<file path="config.mk">
export PLATFORM = asap7
export DESIGN_NAME = syn_sched_flat
export DESIGN_NICKNAME = d
export VERILOG_FILES = /design/src/rtl/snn_pkg.sv /design/src/rtl/syn_sched_if.sv /design/src/rtl/syn_sched_rr_arb2.sv /design/src/rtl/syn_sched.sv /design/src/flat_wrapper.sv
export SDC_FILE = /design/constraint.sdc
export NUM_CORES = 1
export LEC_CHECK = 0
export BUFFER_PORTS_ARGS = -buffer_cell BUFx4_ASAP7_75t_R
export CORE_ASPECT_RATIO = 2
export CORE_MARGIN = 3
export CORE_UTILIZATION = 50
export CORNER = BC
export CTS_BUF_LIST = BUFx4_ASAP7_75t_R BUFx8_ASAP7_75t_R
export DETAILED_ROUTE_END_ITERATION = 8
export PLACE_DENSITY = 0.78
export SYNTH_ARGS = -nofsm -noshare
export SYNTH_HDL_FRONTEND = slang
export SYNTH_SLANG_ARGS = --single-unit
</file>
<file path="constraint.sdc">
# times in ps, capacitances in fF
create_clock -name clk -period 275 [get_ports clk]
set_input_delay 13.75 -clock clk [delete_from_list [all_inputs] [get_ports clk]]
set_output_delay 13.75 -clock clk [all_outputs]
set_load 5 [all_outputs]
</file>
<file path="src/rtl/snn_pkg.sv">
// Shared constants and state encoding for the spike-frame scheduling path.
package snn_pkg;
  localparam int SYN_SW = 32;
  localparam int SYN_W  = 12;

  typedef enum logic [1:0] {IDLE, SEND, WAIT, OUT} sched_state_t;

  function automatic int cnt_width(input int words);
    return (words > 1) ? $clog2(words) : 1;
  endfunction
endpackage

</file>
<file path="src/rtl/syn_sched_if.sv">
// Bundle of the two frame sources, the synaptic unit link and the result port.
interface syn_sched_if #(
  parameter int N     = 256,
  parameter int TAG_W = 8
);
  import snn_pkg::*;

  logic                req0_valid;
  logic                req0_ready;
  logic [N-1:0]        req0_bits;
  logic                req1_valid;
  logic                req1_ready;
  logic [N-1:0]        req1_bits;
  logic [SYN_SW-1:0]   syn_sparse_bits;
  logic                syn_ipt_valid;
  logic                syn_ipt_ready;
  logic                syn_opt_valid;
  logic                syn_opt_ready;
  logic [SYN_W-1:0]    syn_opt_syn;
  logic                res_valid;
  logic                res_ready;
  logic [SYN_W-1:0]    res_syn;
  logic                res_src;
  logic [TAG_W-1:0]    res_tag;

  modport master (
    input  req0_valid, req0_bits, req1_valid, req1_bits,
           syn_ipt_ready, syn_opt_valid, syn_opt_syn, res_ready,
    output req0_ready, req1_ready, syn_sparse_bits, syn_ipt_valid,
           syn_opt_ready, res_valid, res_syn, res_src, res_tag
  );

  modport slave (
    output req0_valid, req0_bits, req1_valid, req1_bits,
           syn_ipt_ready, syn_opt_valid, syn_opt_syn, res_ready,
    input  req0_ready, req1_ready, syn_sparse_bits, syn_ipt_valid,
           syn_opt_ready, res_valid, res_syn, res_src, res_tag
  );
endinterface

</file>
<file path="src/rtl/syn_sched_rr_arb2.sv">
// Two-input round-robin arbiter; the grant doubles as the ready handshake.
module rr_arb2 (
  input  logic       clk,
  input  logic       rst_n,
  input  logic       en,
  input  logic [1:0] req,
  output logic [1:0] gnt
);
  logic last;

  always_comb begin
    gnt = 2'b00;
    if (en) begin
      if (req[0] && req[1]) gnt = last ? 2'b01 : 2'b10;
      else if (req[0])      gnt = 2'b01;
      else if (req[1])      gnt = 2'b10;
    end
  end

  // Any grant is a completed handshake, so the pointer moves on every grant.
  always_ff @(posedge clk or negedge rst_n) begin
    if (!rst_n)      last <= 1'b1;
    else if (|gnt)   last <= gnt[1];
  end
endmodule

</file>
<file path="src/rtl/syn_sched.sv">
// Shares one synaptic unit between two frame sources: accept, stream words, return tagged sum.
module syn_sched
  import snn_pkg::*;
#(
  parameter int N     = 256,
  parameter int TAG_W = 8
) (
  input  logic           clk,
  input  logic           rst_n,
  syn_sched_if.master    bus
);
  localparam int WORDS = N / SYN_SW;
  localparam int CW    = cnt_width(WORDS);
  localparam logic [CW-1:0] LAST_WORD = CW'(WORDS - 1);

  sched_state_t      state;
  logic [N-1:0]      shift_reg;
  logic [CW-1:0]     cnt;
  logic              src;
  logic [TAG_W-1:0]  tag [2];
  logic              ipt_valid;
  logic              opt_ready;
  logic              res_valid;
  logic [SYN_W-1:0]  res_syn;
  logic              res_src;
  logic [TAG_W-1:0]  res_tag;
  logic [1:0]        gnt;

  rr_arb2 u_arb (
    .clk   (clk),
    .rst_n (rst_n),
    .en    (state == IDLE),
    .req   ({bus.req1_valid, bus.req0_valid}),
    .gnt   (gnt)
  );

  assign bus.req0_ready      = gnt[0];
  assign bus.req1_ready      = gnt[1];
  assign bus.syn_sparse_bits = shift_reg[SYN_SW-1:0];
  assign bus.syn_ipt_valid   = ipt_valid;
  assign bus.syn_opt_ready   = opt_ready;
  assign bus.res_valid       = res_valid;
  assign bus.res_syn         = res_syn;
  assign bus.res_src         = res_src;
  assign bus.res_tag         = res_tag;

  always_ff @(posedge clk or negedge rst_n) begin
    if (!rst_n) begin
      state     <= IDLE;
      shift_reg <= '0;
      cnt       <= '0;
      src       <= 1'b0;
      tag[0]    <= '0;
      tag[1]    <= '0;
      ipt_valid <= 1'b0;
      opt_ready <= 1'b0;
      res_valid <= 1'b0;
      res_syn   <= '0;
      res_src   <= 1'b0;
      res_tag   <= '0;
    end else begin
      case (state)
        IDLE: begin
          if (|gnt) begin
            shift_reg <= gnt[1] ? bus.req1_bits : bus.req0_bits;
            src       <= gnt[1];
            cnt       <= '0;
            ipt_valid <= 1'b1;
            state     <= SEND;
          end
        end
        SEND: begin
          // Zero words still go out: the synaptic unit counts words itself.
          if (bus.syn_ipt_ready) begin
            shift_reg <= shift_reg >> SYN_SW;
            cnt       <= cnt + 1'b1;
            if (cnt == LAST_WORD) begin
              ipt_valid <= 1'b0;
              opt_ready <= 1'b1;
              state     <= WAIT;
            end
          end
        end
        WAIT: begin
          if (bus.syn_opt_valid) begin
            res_syn   <= bus.syn_opt_syn;
            res_src   <= src;
            res_tag   <= tag[src];
            tag[src]  <= tag[src] + 1'b1;
            opt_ready <= 1'b0;
            res_valid <= 1'b1;
            state     <= OUT;
          end
        end
        OUT: begin
          if (bus.res_ready) begin
            res_valid <= 1'b0;
            state     <= IDLE;
          end
        end
        default: state <= IDLE;
      endcase
    end
  end
endmodule

</file>
<file path="src/flat_wrapper.sv">
// flat-port wrapper written by rule: the top's interface ports become plain ports
module syn_sched_flat import snn_pkg::*;
#(
  parameter int N     = 256,
  parameter int TAG_W = 8
)
  (clk, rst_n, bus_req0_valid, bus_req0_bits, bus_req1_valid, bus_req1_bits, bus_syn_ipt_ready, bus_syn_opt_valid, bus_syn_opt_syn, bus_res_ready, bus_req0_ready, bus_req1_ready, bus_syn_sparse_bits, bus_syn_ipt_valid, bus_syn_opt_ready, bus_res_valid, bus_res_syn, bus_res_src, bus_res_tag);
  syn_sched_if #(.N(N), .TAG_W(TAG_W)) bus_i ();
  input  logic clk;
  input  logic rst_n;
  input wire logic [$bits(bus_i.req0_valid)-1:0] bus_req0_valid;
  input wire logic [$bits(bus_i.req0_bits)-1:0] bus_req0_bits;
  input wire logic [$bits(bus_i.req1_valid)-1:0] bus_req1_valid;
  input wire logic [$bits(bus_i.req1_bits)-1:0] bus_req1_bits;
  input wire logic [$bits(bus_i.syn_ipt_ready)-1:0] bus_syn_ipt_ready;
  input wire logic [$bits(bus_i.syn_opt_valid)-1:0] bus_syn_opt_valid;
  input wire logic [$bits(bus_i.syn_opt_syn)-1:0] bus_syn_opt_syn;
  input wire logic [$bits(bus_i.res_ready)-1:0] bus_res_ready;
  output wire logic [$bits(bus_i.req0_ready)-1:0] bus_req0_ready;
  output wire logic [$bits(bus_i.req1_ready)-1:0] bus_req1_ready;
  output wire logic [$bits(bus_i.syn_sparse_bits)-1:0] bus_syn_sparse_bits;
  output wire logic [$bits(bus_i.syn_ipt_valid)-1:0] bus_syn_ipt_valid;
  output wire logic [$bits(bus_i.syn_opt_ready)-1:0] bus_syn_opt_ready;
  output wire logic [$bits(bus_i.res_valid)-1:0] bus_res_valid;
  output wire logic [$bits(bus_i.res_syn)-1:0] bus_res_syn;
  output wire logic [$bits(bus_i.res_src)-1:0] bus_res_src;
  output wire logic [$bits(bus_i.res_tag)-1:0] bus_res_tag;
  assign bus_i.req0_valid = bus_req0_valid;
  assign bus_i.req0_bits = bus_req0_bits;
  assign bus_i.req1_valid = bus_req1_valid;
  assign bus_i.req1_bits = bus_req1_bits;
  assign bus_i.syn_ipt_ready = bus_syn_ipt_ready;
  assign bus_i.syn_opt_valid = bus_syn_opt_valid;
  assign bus_i.syn_opt_syn = bus_syn_opt_syn;
  assign bus_i.res_ready = bus_res_ready;
  assign bus_req0_ready = bus_i.req0_ready;
  assign bus_req1_ready = bus_i.req1_ready;
  assign bus_syn_sparse_bits = bus_i.syn_sparse_bits;
  assign bus_syn_ipt_valid = bus_i.syn_ipt_valid;
  assign bus_syn_opt_ready = bus_i.syn_opt_ready;
  assign bus_res_valid = bus_i.res_valid;
  assign bus_res_syn = bus_i.res_syn;
  assign bus_res_src = bus_i.res_src;
  assign bus_res_tag = bus_i.res_tag;
  syn_sched #(.N(N), .TAG_W(TAG_W)) u_core (.clk(clk), .rst_n(rst_n), .bus(bus_i));
endmodule
</file>
<file path="asap7_excerpts/config.mk">
# Some lines of asap7/config.mk
# The design's config.mk overrides what is set with ?=.
export DONT_USE_CELLS          = *x1p*_ASAP7* *xp*_ASAP7*
export DONT_USE_CELLS          += SDF* ICG*
export PLACE_DENSITY ?= 0.60
export MIN_ROUTING_LAYER       ?= M2
export MIN_CLK_ROUTING_LAYER   ?= M4
export MAX_ROUTING_LAYER       ?= M7
</file>
<file path="asap7_excerpts/tech.lef">
# Some lines of asap7/lef/asap7_tech_1x_201209.lef
LAYER M2
  TYPE ROUTING ;
  DIRECTION HORIZONTAL ;
  WIDTH 0.018 ;
  PITCH 0.045 0.036 ;
END M2
LAYER M3
  TYPE ROUTING ;
  DIRECTION VERTICAL ;
  PITCH 0.036 ;
  WIDTH 0.018 ;
END M3
LAYER M4
  TYPE ROUTING ;
  DIRECTION HORIZONTAL ;
  PITCH 0.048 ;
  WIDTH 0.024 ;
END M4
LAYER M5
  TYPE ROUTING ;
  DIRECTION VERTICAL ;
  PITCH 0.048 ;
  WIDTH 0.024 ;
END M5
LAYER M6
  TYPE ROUTING ;
  DIRECTION HORIZONTAL ;
  PITCH 0.064 ;
  WIDTH 0.032 ;
END M6
LAYER M7
  TYPE ROUTING ;
  DIRECTION VERTICAL ;
  PITCH 0.064 ;
  WIDTH 0.032 ;
  TYPE ROUTING ;
  DIRECTION VERTICAL ;
END M7
# Some lines of asap7/lef/asap7sc7p5t_28_R_1x_220121a.lef
SITE asap7sc7p5t
  CLASS CORE ;
  SIZE 0.054 BY 0.270 ;
END asap7sc7p5t
</file>
<file path="asap7_excerpts/setRC.tcl">
# Some lines of asap7/setRC.tcl
# kohm/um and fF/um, for estimates until the routed wires are extracted.
set_layer_rc -layer M2 -resistance 4.62311E-02 -capacitance 1.84542E-01
set_layer_rc -layer M3 -resistance 3.63251E-02 -capacitance 1.53955E-01
set_layer_rc -layer M4 -resistance 2.03083E-02 -capacitance 1.89434E-01
set_layer_rc -layer M5 -resistance 1.93005E-02 -capacitance 1.71593E-01
set_layer_rc -layer M6 -resistance 1.18619E-02 -capacitance 1.76146E-01
set_layer_rc -layer M7 -resistance 1.25311E-02 -capacitance 1.47030E-01
set_wire_rc -signal -resistance 3.23151E-02 -capacitance 1.73323E-01
set_wire_rc -clock -resistance 5.13971E-02 -capacitance 1.44549E-01
</file>
<file path="asap7_excerpts/cells.lib">
/* Parts of the Liberty data used for synthesis and timing (excerpt, values as in the source). It
   holds, for a selection of cell families, the type with the most total area after synthesis. Some
   cells of the worst setup path after layout are included. Some of that path's arcs have their
   delay table, with only the index points near the path's slews and loads. Of an arc's conditions,
   only those that set its delay on the path are kept. Further tables are examples, with their first
   few index points only. All files have the units and conditions of the first. Everything else is
   left out. */
/* asap7/lib/NLDM/asap7sc7p5t_AO_RVT_FF_nldm_211120.lib.gz */
library (asap7sc7p5t_AO_RVT_FF_nldm_211120) {
  delay_model : table_lookup;
  capacitive_load_unit (1,ff);
  leakage_power_unit : "1pW";
  time_unit : "1ps";
  voltage_unit : "1V";
  input_threshold_pct_fall : 50;
  input_threshold_pct_rise : 50;
  nom_temperature : 0;
  nom_voltage : 0.77;
  output_threshold_pct_fall : 50;
  output_threshold_pct_rise : 50;
  slew_lower_threshold_pct_fall : 10;
  slew_lower_threshold_pct_rise : 10;
  slew_upper_threshold_pct_fall : 90;
  slew_upper_threshold_pct_rise : 90;
  operating_conditions (PVT_0P77V_0C) {
    process : 1;
    temperature : 0;
    voltage : 0.77;
  }
  lu_table_template (delay_template_7x7_x1) {
    variable_1 : input_net_transition;
    variable_2 : total_output_net_capacitance;
  }
  cell (AO21x1_ASAP7_75t_R) {
    area : 0.08748;
    pin (Y) {
      direction : output;
      function : "(A1 * A2) + (B)";
      timing () {
        related_pin : "B";
        timing_sense : positive_unate;
        timing_type : combinational;
        when : "(!A1 * A2)";
        cell_rise (delay_template_7x7_x1) {
          index_1 ("5, 10");
          index_2 ("0.72, 1.44");
          values ( \
            "10.343, 12.4777", \
            "11.8318, 13.9384" \
          );
        }
      }
    }
    pin (A1) {
      direction : input;
      capacitance : 0.620008;
      rise_capacitance : 0.620008;
      fall_capacitance : 0.611597;
    }
    pin (A2) {
      direction : input;
      capacitance : 0.634173;
      rise_capacitance : 0.634173;
      fall_capacitance : 0.634001;
    }
    pin (B) {
      direction : input;
      capacitance : 0.634463;
      rise_capacitance : 0.626818;
      fall_capacitance : 0.634463;
    }
  }
  cell (AO221x1_ASAP7_75t_R) {
    area : 0.1458;
    leakage_power () {
      value : 77.6341;
    }
    pin (Y) {
      direction : output;
      function : "(A1 * A2) + (B1 * B2) + (C)";
    }
    pin (A1) {
      direction : input;
      capacitance : 0.524398;
      rise_capacitance : 0.51688;
      fall_capacitance : 0.524398;
    }
    pin (A2) {
      direction : input;
      capacitance : 0.490212;
      rise_capacitance : 0.487368;
      fall_capacitance : 0.490212;
    }
    pin (B1) {
      direction : input;
      capacitance : 0.570435;
      rise_capacitance : 0.570421;
      fall_capacitance : 0.570435;
    }
    pin (B2) {
      direction : input;
      capacitance : 0.537586;
      rise_capacitance : 0.537586;
      fall_capacitance : 0.532511;
    }
    pin (C) {
      direction : input;
      capacitance : 0.534412;
      rise_capacitance : 0.526688;
      fall_capacitance : 0.534412;
    }
  }
}
/* asap7/lib/NLDM/asap7sc7p5t_INVBUF_RVT_FF_nldm_220122.lib.gz */
library (asap7sc7p5t_INVBUF_RVT_FF_nldm_211120) {
  lu_table_template (delay_template_7x7_x1) {
    variable_1 : input_net_transition;
    variable_2 : total_output_net_capacitance;
  }
  cell (BUFx2_ASAP7_75t_R) {
    area : 0.0729;
    leakage_power () {
      value : 86.9786;
    }
    pin (Y) {
      direction : output;
      function : "A";
      timing () {
        related_pin : "A";
        timing_sense : positive_unate;
        timing_type : combinational;
        cell_rise (delay_template_7x7_x1) {
          index_1 ("5, 10, 20, 40");
          index_2 ("1.44, 2.88, 5.76");
          values ( \
            "12.833, 15.1458, 19.2469", \
            "14.375, 16.6819, 20.7855", \
            "17.1077, 19.4002, 23.4934", \
            "20.8177, 23.184, 27.2907" \
          );
        }
      }
    }
    pin (A) {
      direction : input;
      capacitance : 0.577042;
      rise_capacitance : 0.577042;
      fall_capacitance : 0.576706;
    }
  }
  cell (INVx1_ASAP7_75t_R) {
    area : 0.04374;
    leakage_power () {
      value : 32.6162;
    }
    pin (Y) {
      direction : output;
      function : "!A";
    }
    pin (A) {
      direction : input;
      capacitance : 0.683716;
      rise_capacitance : 0.683678;
      fall_capacitance : 0.683716;
    }
  }
  cell (INVx4_ASAP7_75t_R) {
    area : 0.08748;
    pin (Y) {
      direction : output;
      function : "!A";
      timing () {
        related_pin : "A";
        timing_sense : negative_unate;
        timing_type : combinational;
        cell_rise (delay_template_7x7_x1) {
          index_1 ("20, 40");
          index_2 ("11.52, 23.04, 46.08");
          values ( \
            "15.9754, 23.7326, 39.1023", \
            "21.2557, 30.6438, 46.227" \
          );
        }
      }
    }
    pin (A) {
      direction : input;
      capacitance : 2.5933;
      rise_capacitance : 2.5933;
      fall_capacitance : 2.58961;
    }
  }
}
/* asap7/lib/NLDM/asap7sc7p5t_OA_RVT_FF_nldm_211120.lib.gz */
library (asap7sc7p5t_OA_RVT_FF_nldm_211120) {
  lu_table_template (delay_template_7x7_x1) {
    variable_1 : input_net_transition;
    variable_2 : total_output_net_capacitance;
  }
  cell (OAI21x1_ASAP7_75t_R) {
    area : 0.11664;
    pin (Y) {
      direction : output;
      function : "(!A1 * !A2) + (!B)";
      timing () {
        related_pin : "B";
        timing_sense : negative_unate;
        timing_type : combinational;
        when : "(!A1 * A2)";
        cell_fall (delay_template_7x7_x1) {
          index_1 ("10, 20, 40");
          index_2 ("2.88, 5.76");
          values ( \
            "12.2977, 18.1639", \
            "15.2334, 21.1872", \
            "19.3571, 26.8192" \
          );
        }
      }
    }
    pin (A1) {
      direction : input;
      capacitance : 1.23921;
      rise_capacitance : 1.23921;
      fall_capacitance : 1.22492;
    }
    pin (A2) {
      direction : input;
      capacitance : 1.07892;
      rise_capacitance : 1.07761;
      fall_capacitance : 1.07892;
    }
    pin (B) {
      direction : input;
      capacitance : 1.37889;
      rise_capacitance : 1.37827;
      fall_capacitance : 1.37889;
    }
  }
}
/* asap7/lib/NLDM/asap7sc7p5t_SIMPLE_RVT_FF_nldm_211120.lib.gz */
library (asap7sc7p5t_SIMPLE_RVT_FF_nldm_250407) {
  lu_table_template (delay_template_7x7) {
    variable_1 : input_net_transition;
    variable_2 : total_output_net_capacitance;
  }
  cell (AND2x2_ASAP7_75t_R) {
    area : 0.08748;
    cell_leakage_power : 91.3895;
    leakage_power () {
      value : 91.3895;
    }
    pin (Y) {
      direction : output;
      function : "(A * B)";
      timing () {
        related_pin : "B";
        timing_sense : positive_unate;
        timing_type : combinational;
        cell_rise (delay_template_7x7) {
          index_1 ("80, 160, 320");
          index_2 ("1.44, 2.88");
          values ( \
            "26.787, 29.3834", \
            "32.2677, 35.0826", \
            "38.3376, 41.5458" \
          );
        }
      }
    }
    pin (A) {
      direction : input;
      capacitance : 0.565527;
      rise_capacitance : 0.565527;
      fall_capacitance : 0.554236;
    }
    pin (B) {
      direction : input;
      capacitance : 0.577011;
      rise_capacitance : 0.576139;
      fall_capacitance : 0.577011;
    }
  }
}
/* asap7/lib/NLDM/asap7sc7p5t_SEQ_RVT_FF_nldm_220123.lib */
library (asap7sc7p5t_SEQ_RVT_FF_nldm_220123) {
  power_lut_template (passive_power_template_7x1) {
    variable_1 : input_transition_time;
  }
  cell (DFFASRHQNx1_ASAP7_75t_R) {
    area : 0.37908;
    leakage_power () {
      value : 190.671;
    }
    pin (QN) {
      direction : output;
      function : "IQN";
    }
    pin (CLK) {
      direction : input;
      capacitance : 0.503152;
      rise_capacitance : 0.503152;
      fall_capacitance : 0.502958;
      internal_power () {
        when : "(!D * !RESETN * !SETN * !QN)";
        rise_power (passive_power_template_7x1) {
          index_1 ("5, 10, 20");
          values ( \
            "0.3345, 0.32966, 0.324972" \
          );
        }
      }
    }
    pin (D) {
      direction : input;
      capacitance : 0.623429;
      rise_capacitance : 0.623429;
      fall_capacitance : 0.620511;
    }
    pin (RESETN) {
      direction : input;
      capacitance : 0.802909;
      rise_capacitance : 0.802909;
      fall_capacitance : 0.800303;
    }
    pin (SETN) {
      direction : input;
      capacitance : 1.16446;
      rise_capacitance : 1.16211;
      fall_capacitance : 1.16446;
    }
    ff (IQN,IQNN) {
      clear : "!SETN";
      clocked_on : "CLK";
      next_state : "!D";
      preset : "!RESETN";
    }
  }
}
</file>
Use of the excerpt's cells after synthesis
{"cell": "DFFASRHQNx1", "n": 303, "area_um2": 114.861}
{"cell": "AO221x1", "n": 194, "area_um2": 28.285}
{"cell": "AO21x1", "n": 315, "area_um2": 27.556}
{"cell": "AND2x2", "n": 245, "area_um2": 21.433}
{"cell": "BUFx2", "n": 179, "area_um2": 13.049}
{"cell": "INVx1", "n": 291, "area_um2": 12.728}
{"cell": "OAI21x1", "n": 6, "area_um2": 0.700}
{"cell": "types not in the excerpt (21)", "n": 390, "area_um2": 39.016}
{"cell": "all cells", "n": 1923, "area_um2": 257.629}

Worst setup path after layout, arc by arc
Loads are pin plus wire capacitance. Wire resistance can move a delay away from a plain table lookup.
{"block": "layout_launch", "path_type": "reg2reg", "launch_clk_at_ps": 65.9}
{"cell": "DFFASRHQNx1", "pins": "CLK to QN", "edge_in_out": "rise to rise", "input_wire_delay_ps": 0.0, "input_transition_ps": 12.1, "fanout": 2, "output_load_fF": 1.57, "arc_delay_ps": 43.1}
{"cell": "AND3x1", "pins": "B to Y", "edge_in_out": "rise to rise", "input_wire_delay_ps": 0.1, "input_transition_ps": 19.2, "fanout": 1, "output_load_fF": 1.43, "arc_delay_ps": 22.0}
{"cell": "OAI21x1", "pins": "B to Y", "edge_in_out": "rise to fall", "input_wire_delay_ps": 0.1, "input_transition_ps": 13.3, "fanout": 2, "output_load_fF": 4.13, "arc_delay_ps": 15.7}
{"cell": "INVx4", "pins": "A to Y", "edge_in_out": "fall to rise", "input_wire_delay_ps": 0.5, "input_transition_ps": 26.1, "fanout": 20, "output_load_fF": 22.92, "arc_delay_ps": 20.3}
{"cell": "BUFx6f", "pins": "A to Y", "edge_in_out": "rise to rise", "input_wire_delay_ps": 10.2, "input_transition_ps": 53.3, "fanout": 55, "output_load_fF": 42.19, "arc_delay_ps": 26.4}
{"cell": "AND2x2", "pins": "B to Y", "edge_in_out": "rise to rise", "input_wire_delay_ps": 31.8, "input_transition_ps": 106.4, "fanout": 1, "output_load_fF": 0.67, "arc_delay_ps": 27.2}
{"cell": "AO21x1", "pins": "B to Y", "edge_in_out": "rise to rise", "input_wire_delay_ps": 0.0, "input_transition_ps": 8.9, "fanout": 1, "output_load_fF": 1.02, "arc_delay_ps": 12.3}
{"cell": "BUFx2", "pins": "A to Y", "edge_in_out": "rise to rise", "input_wire_delay_ps": 0.1, "input_transition_ps": 10.4, "fanout": 1, "output_load_fF": 1.07, "arc_delay_ps": 13.8}
{"cell": "AO22x1", "pins": "B2 to Y", "edge_in_out": "rise to rise", "input_wire_delay_ps": 0.2, "input_transition_ps": 6.5, "fanout": 1, "output_load_fF": 1.07, "arc_delay_ps": 16.8}
{"cell": "BUFx2", "pins": "A to Y", "edge_in_out": "rise to rise", "input_wire_delay_ps": 0.1, "input_transition_ps": 11.4, "fanout": 1, "output_load_fF": 1.45, "arc_delay_ps": 14.7}
{"block": "layout_capture", "arrival_ps": 321.6, "required_ps": 326.6, "slack_ps": 5.0}

==> results.md <==
- Mean area per synthesized cell: 0.1340 um^2
- Fin Clk Skew: 4.437 ps
- Cell Pwr Density: 22030 nW/um^2
- Share of cells above drive strength 1: approximately 52%
- Hpwl dp: 6545 um
- Nets: between 4k and 5k
- Sequential cell area fraction in the yosys report: about 45%
- Main combinational cell family by area after synthesis: compound AO/OA/AOI/OAI gates
- Clk sink count: slightly above 300
- Compound-gate portion of the synthesized area: 26.98%
- Final setup fails: 0
- Synth Warn #: 1
- Total core area: 509.3 um^2
- F_max: 3703 MHz
- Fin. max-slew vios: 0
- Post-cts resize count: 0
- Number of global-route vias before repair: 22.89k
- Die W: 22.05 um
- Post-synth top area share: 44.58%
- Slew headroom: 24.32%
- Area of the multi-input gates: 114.6 um^2
- Gr usage total: between 10% and 20%
- Area of the die: ~840 um^2
- Initial core utilization: 50.59%
- Status: finished, final reports clean
- Util after Layout: between 70% and 80%
- Post-synthesis cell count: 1923
- Actual slew at the worst max-slew pin: 242.2 ps
- Leak Pwr: 0.2131 uW
- Fillers: 1855
- Die H: 38.10 um
- Synth Register Bits: between 300 and 400
- Worst VDD drop: 0.009966 V
- DRC: 0
- WS Path Type: reg2reg
- Total power: 8833 uW
- PortBufs: 588
- Max reg flops: 256
- CTS tree: built
- Fin crit share: between 90 and 100%
- Sequential Area: 114.9 um^2
- DRT Pass-1 Iters: 4
- Critical Path RT: approximately 330 ps
- Vias per cell: roughly 7.0
- Remaining Overflow, GRT: 0
- Top cells by area, synth: DFFASRHQNx1 (45%), AO221x1 (11%), AO21x1 (11%), AND2x2 (8.3%), AND3x1 (6.7%)
- Max Cap Violations: 0
- CTS Hold Buffers Added: 595
- Worst-skew pair later-pin latency: 67 ps
- FF-to-FF Start: u_core.state[0]
- Placer congestion estimate: 0.5696
- Largest net degree at the start of global routing: 70
- CTS max path bufs: 3
- CP startpoint kind: register
- Cts bufs inserted: 30
- CP Capture Type: register
- Minimum clock period: 270.0 ps
- Simple-gate share of the synthesized area: 16.59%
- Maximum fanout along the worst path: between 50 and 60
- XOR/XNOR Fraction of Synth Area: less than 1%
- ANT nets after route: 0
- Area share of fa/ha/maj cells after synthesis: 0%
- Most frequent cells after synthesis: AO21x1 (315), DFFASRHQNx1 (303), INVx1 (291)
- Cell taking the most area after synthesis: DFFASRHQNx1
- # rows: 118
- Drt wl/cell: approximately 2.7 um
- Antenna diodes: 0
- Reg clk slew, reported paths: approximately 12 ps
- IO Count: 589
- Hold Path Class: in2async
- Final hold violation count: 0
- Critical path launch point: u_core.state[0]
- DRT iter0 DRCs: 906
- First-pass GRT wire length: 13450 um
- RSZ-0062 raised after global routing: no
- Postcts setup bufs: 0
- Via count: 27.04k
- CTS H-Tree Depth: 1
- DRT Wirelength: 10210 um
- Synth cell types: 28
- CTS root buffer: BUFx8
- Post-route setup TNS: 0 ps
- Synthesized area: between 200 and 300 um^2
- Synth Flop Type: DFFASRHQNx1
- Top-count cell post-synth: AO21x1
- Area grow syn2layout: 55.65%
- Post-synth ARST share: 100.0%
- Crit path arrival time: ~320 ps
==> stage by stage <==
step           instance area [um^2]  hold WS (ps)  setup slack [ps]  cells
6_report                      401.0         2.803             4.981   3841
5_1_grt                       401.0        0.5384           0.09726   3841
4_1_cts                       380.2        -20.58             22.44   3556
3_5_place_dp                  329.1         20.68             42.93   2909
3_3_place_gp                  329.1         21.31             47.96   2909
2_1_floorplan                 270.8        -12.04             67.47   2225
==> per-layer routing <==
| metal | wire [um] | up-vias | GRT usage, % |
|---|---|---|---|
| M1 | - | 9616 | - |
| M2 | 2953 | 14097 | 25.39 |
| M3 | 4830 | 2978 | 23.99 |
| M4 | 1973 | 344 | 8.801 |
| M5 | 447 | 2 | 3.749 |
| M6 | 3 | 0 | 0 |
| M7 | 0 | - | 0 |
==> cell families after synthesis <==
| logic type | after synthesis |
|---|---|
| AOI/OAI and AO/OA | 622 |
| buffers and inverters | 497 |
| and+or+nand+nor | 486 |
| DFF | 303 |
| xor gates and xnor gates | 14 |
| other | 1 |
==> worst paths after layout <==
check	end	slack [ps]	cells after the start
max	u_core.shift_reg[227]	5	9
min	u_core.shift_reg[115]	3	5
max reg2reg	u_core.shift_reg[227]	5	9
min reg2reg	u_core.bus.syn_opt_ready	42	1
max in group asynchronous	u_core.u_arb.last	161	5
min in group clk	u_core.u_arb.last	4	4
==> cell usage in the layout, fill, tap and decap left out, drive strengths merged <==
master and n:
OR4 5, TIEHI 303, XOR2 8, OR5 2
OA21 36, AND2 245, AO22 62, OA211 5
XNOR2 6, NOR2 6, BUF 1580, AND3 198
NAND2 14, DFFASRHQN 303, AO221 194, AOI21 3
AND4 2, OAI21 6, NOR3 1, OR3 9
OR2 4, INV 297, AO21 315, OA31 1
==> power by group <==
part | leakage (uW) | switching [uW] | internal [uW] | total (uW)
combinational | 0.173 | 2500 | 2510 | 5000
clock | 0.00648 | 569 | 688 | 1260
sequential | 0.0331 | 220 | 2350 | 2570
==> critical path, stage by stage (launching register included) <==
cell,delay (ps)
DFFASRHQNx1,43
AND3x1,22
OAI21x1,16
INVx4,20
BUFx6f,26
AND2x2,27
AO21x1,12
BUFx2,14
AO22x1,17
BUFx2,15
==> final cells by class <==
cell class                      count  area share, %
Clock buffer                       48          1.858
Clock inverter                      4        0.06545
Inverter                          293          3.210
Multi-Input combinational cell   1122          28.58
Sequential cell                   303          28.64
Tap cell                          236          1.716
Tie cell                          303          3.305
Timing Repair Buffer             1532          32.62
Note: power is estimated with default switching activity, not from simulation.
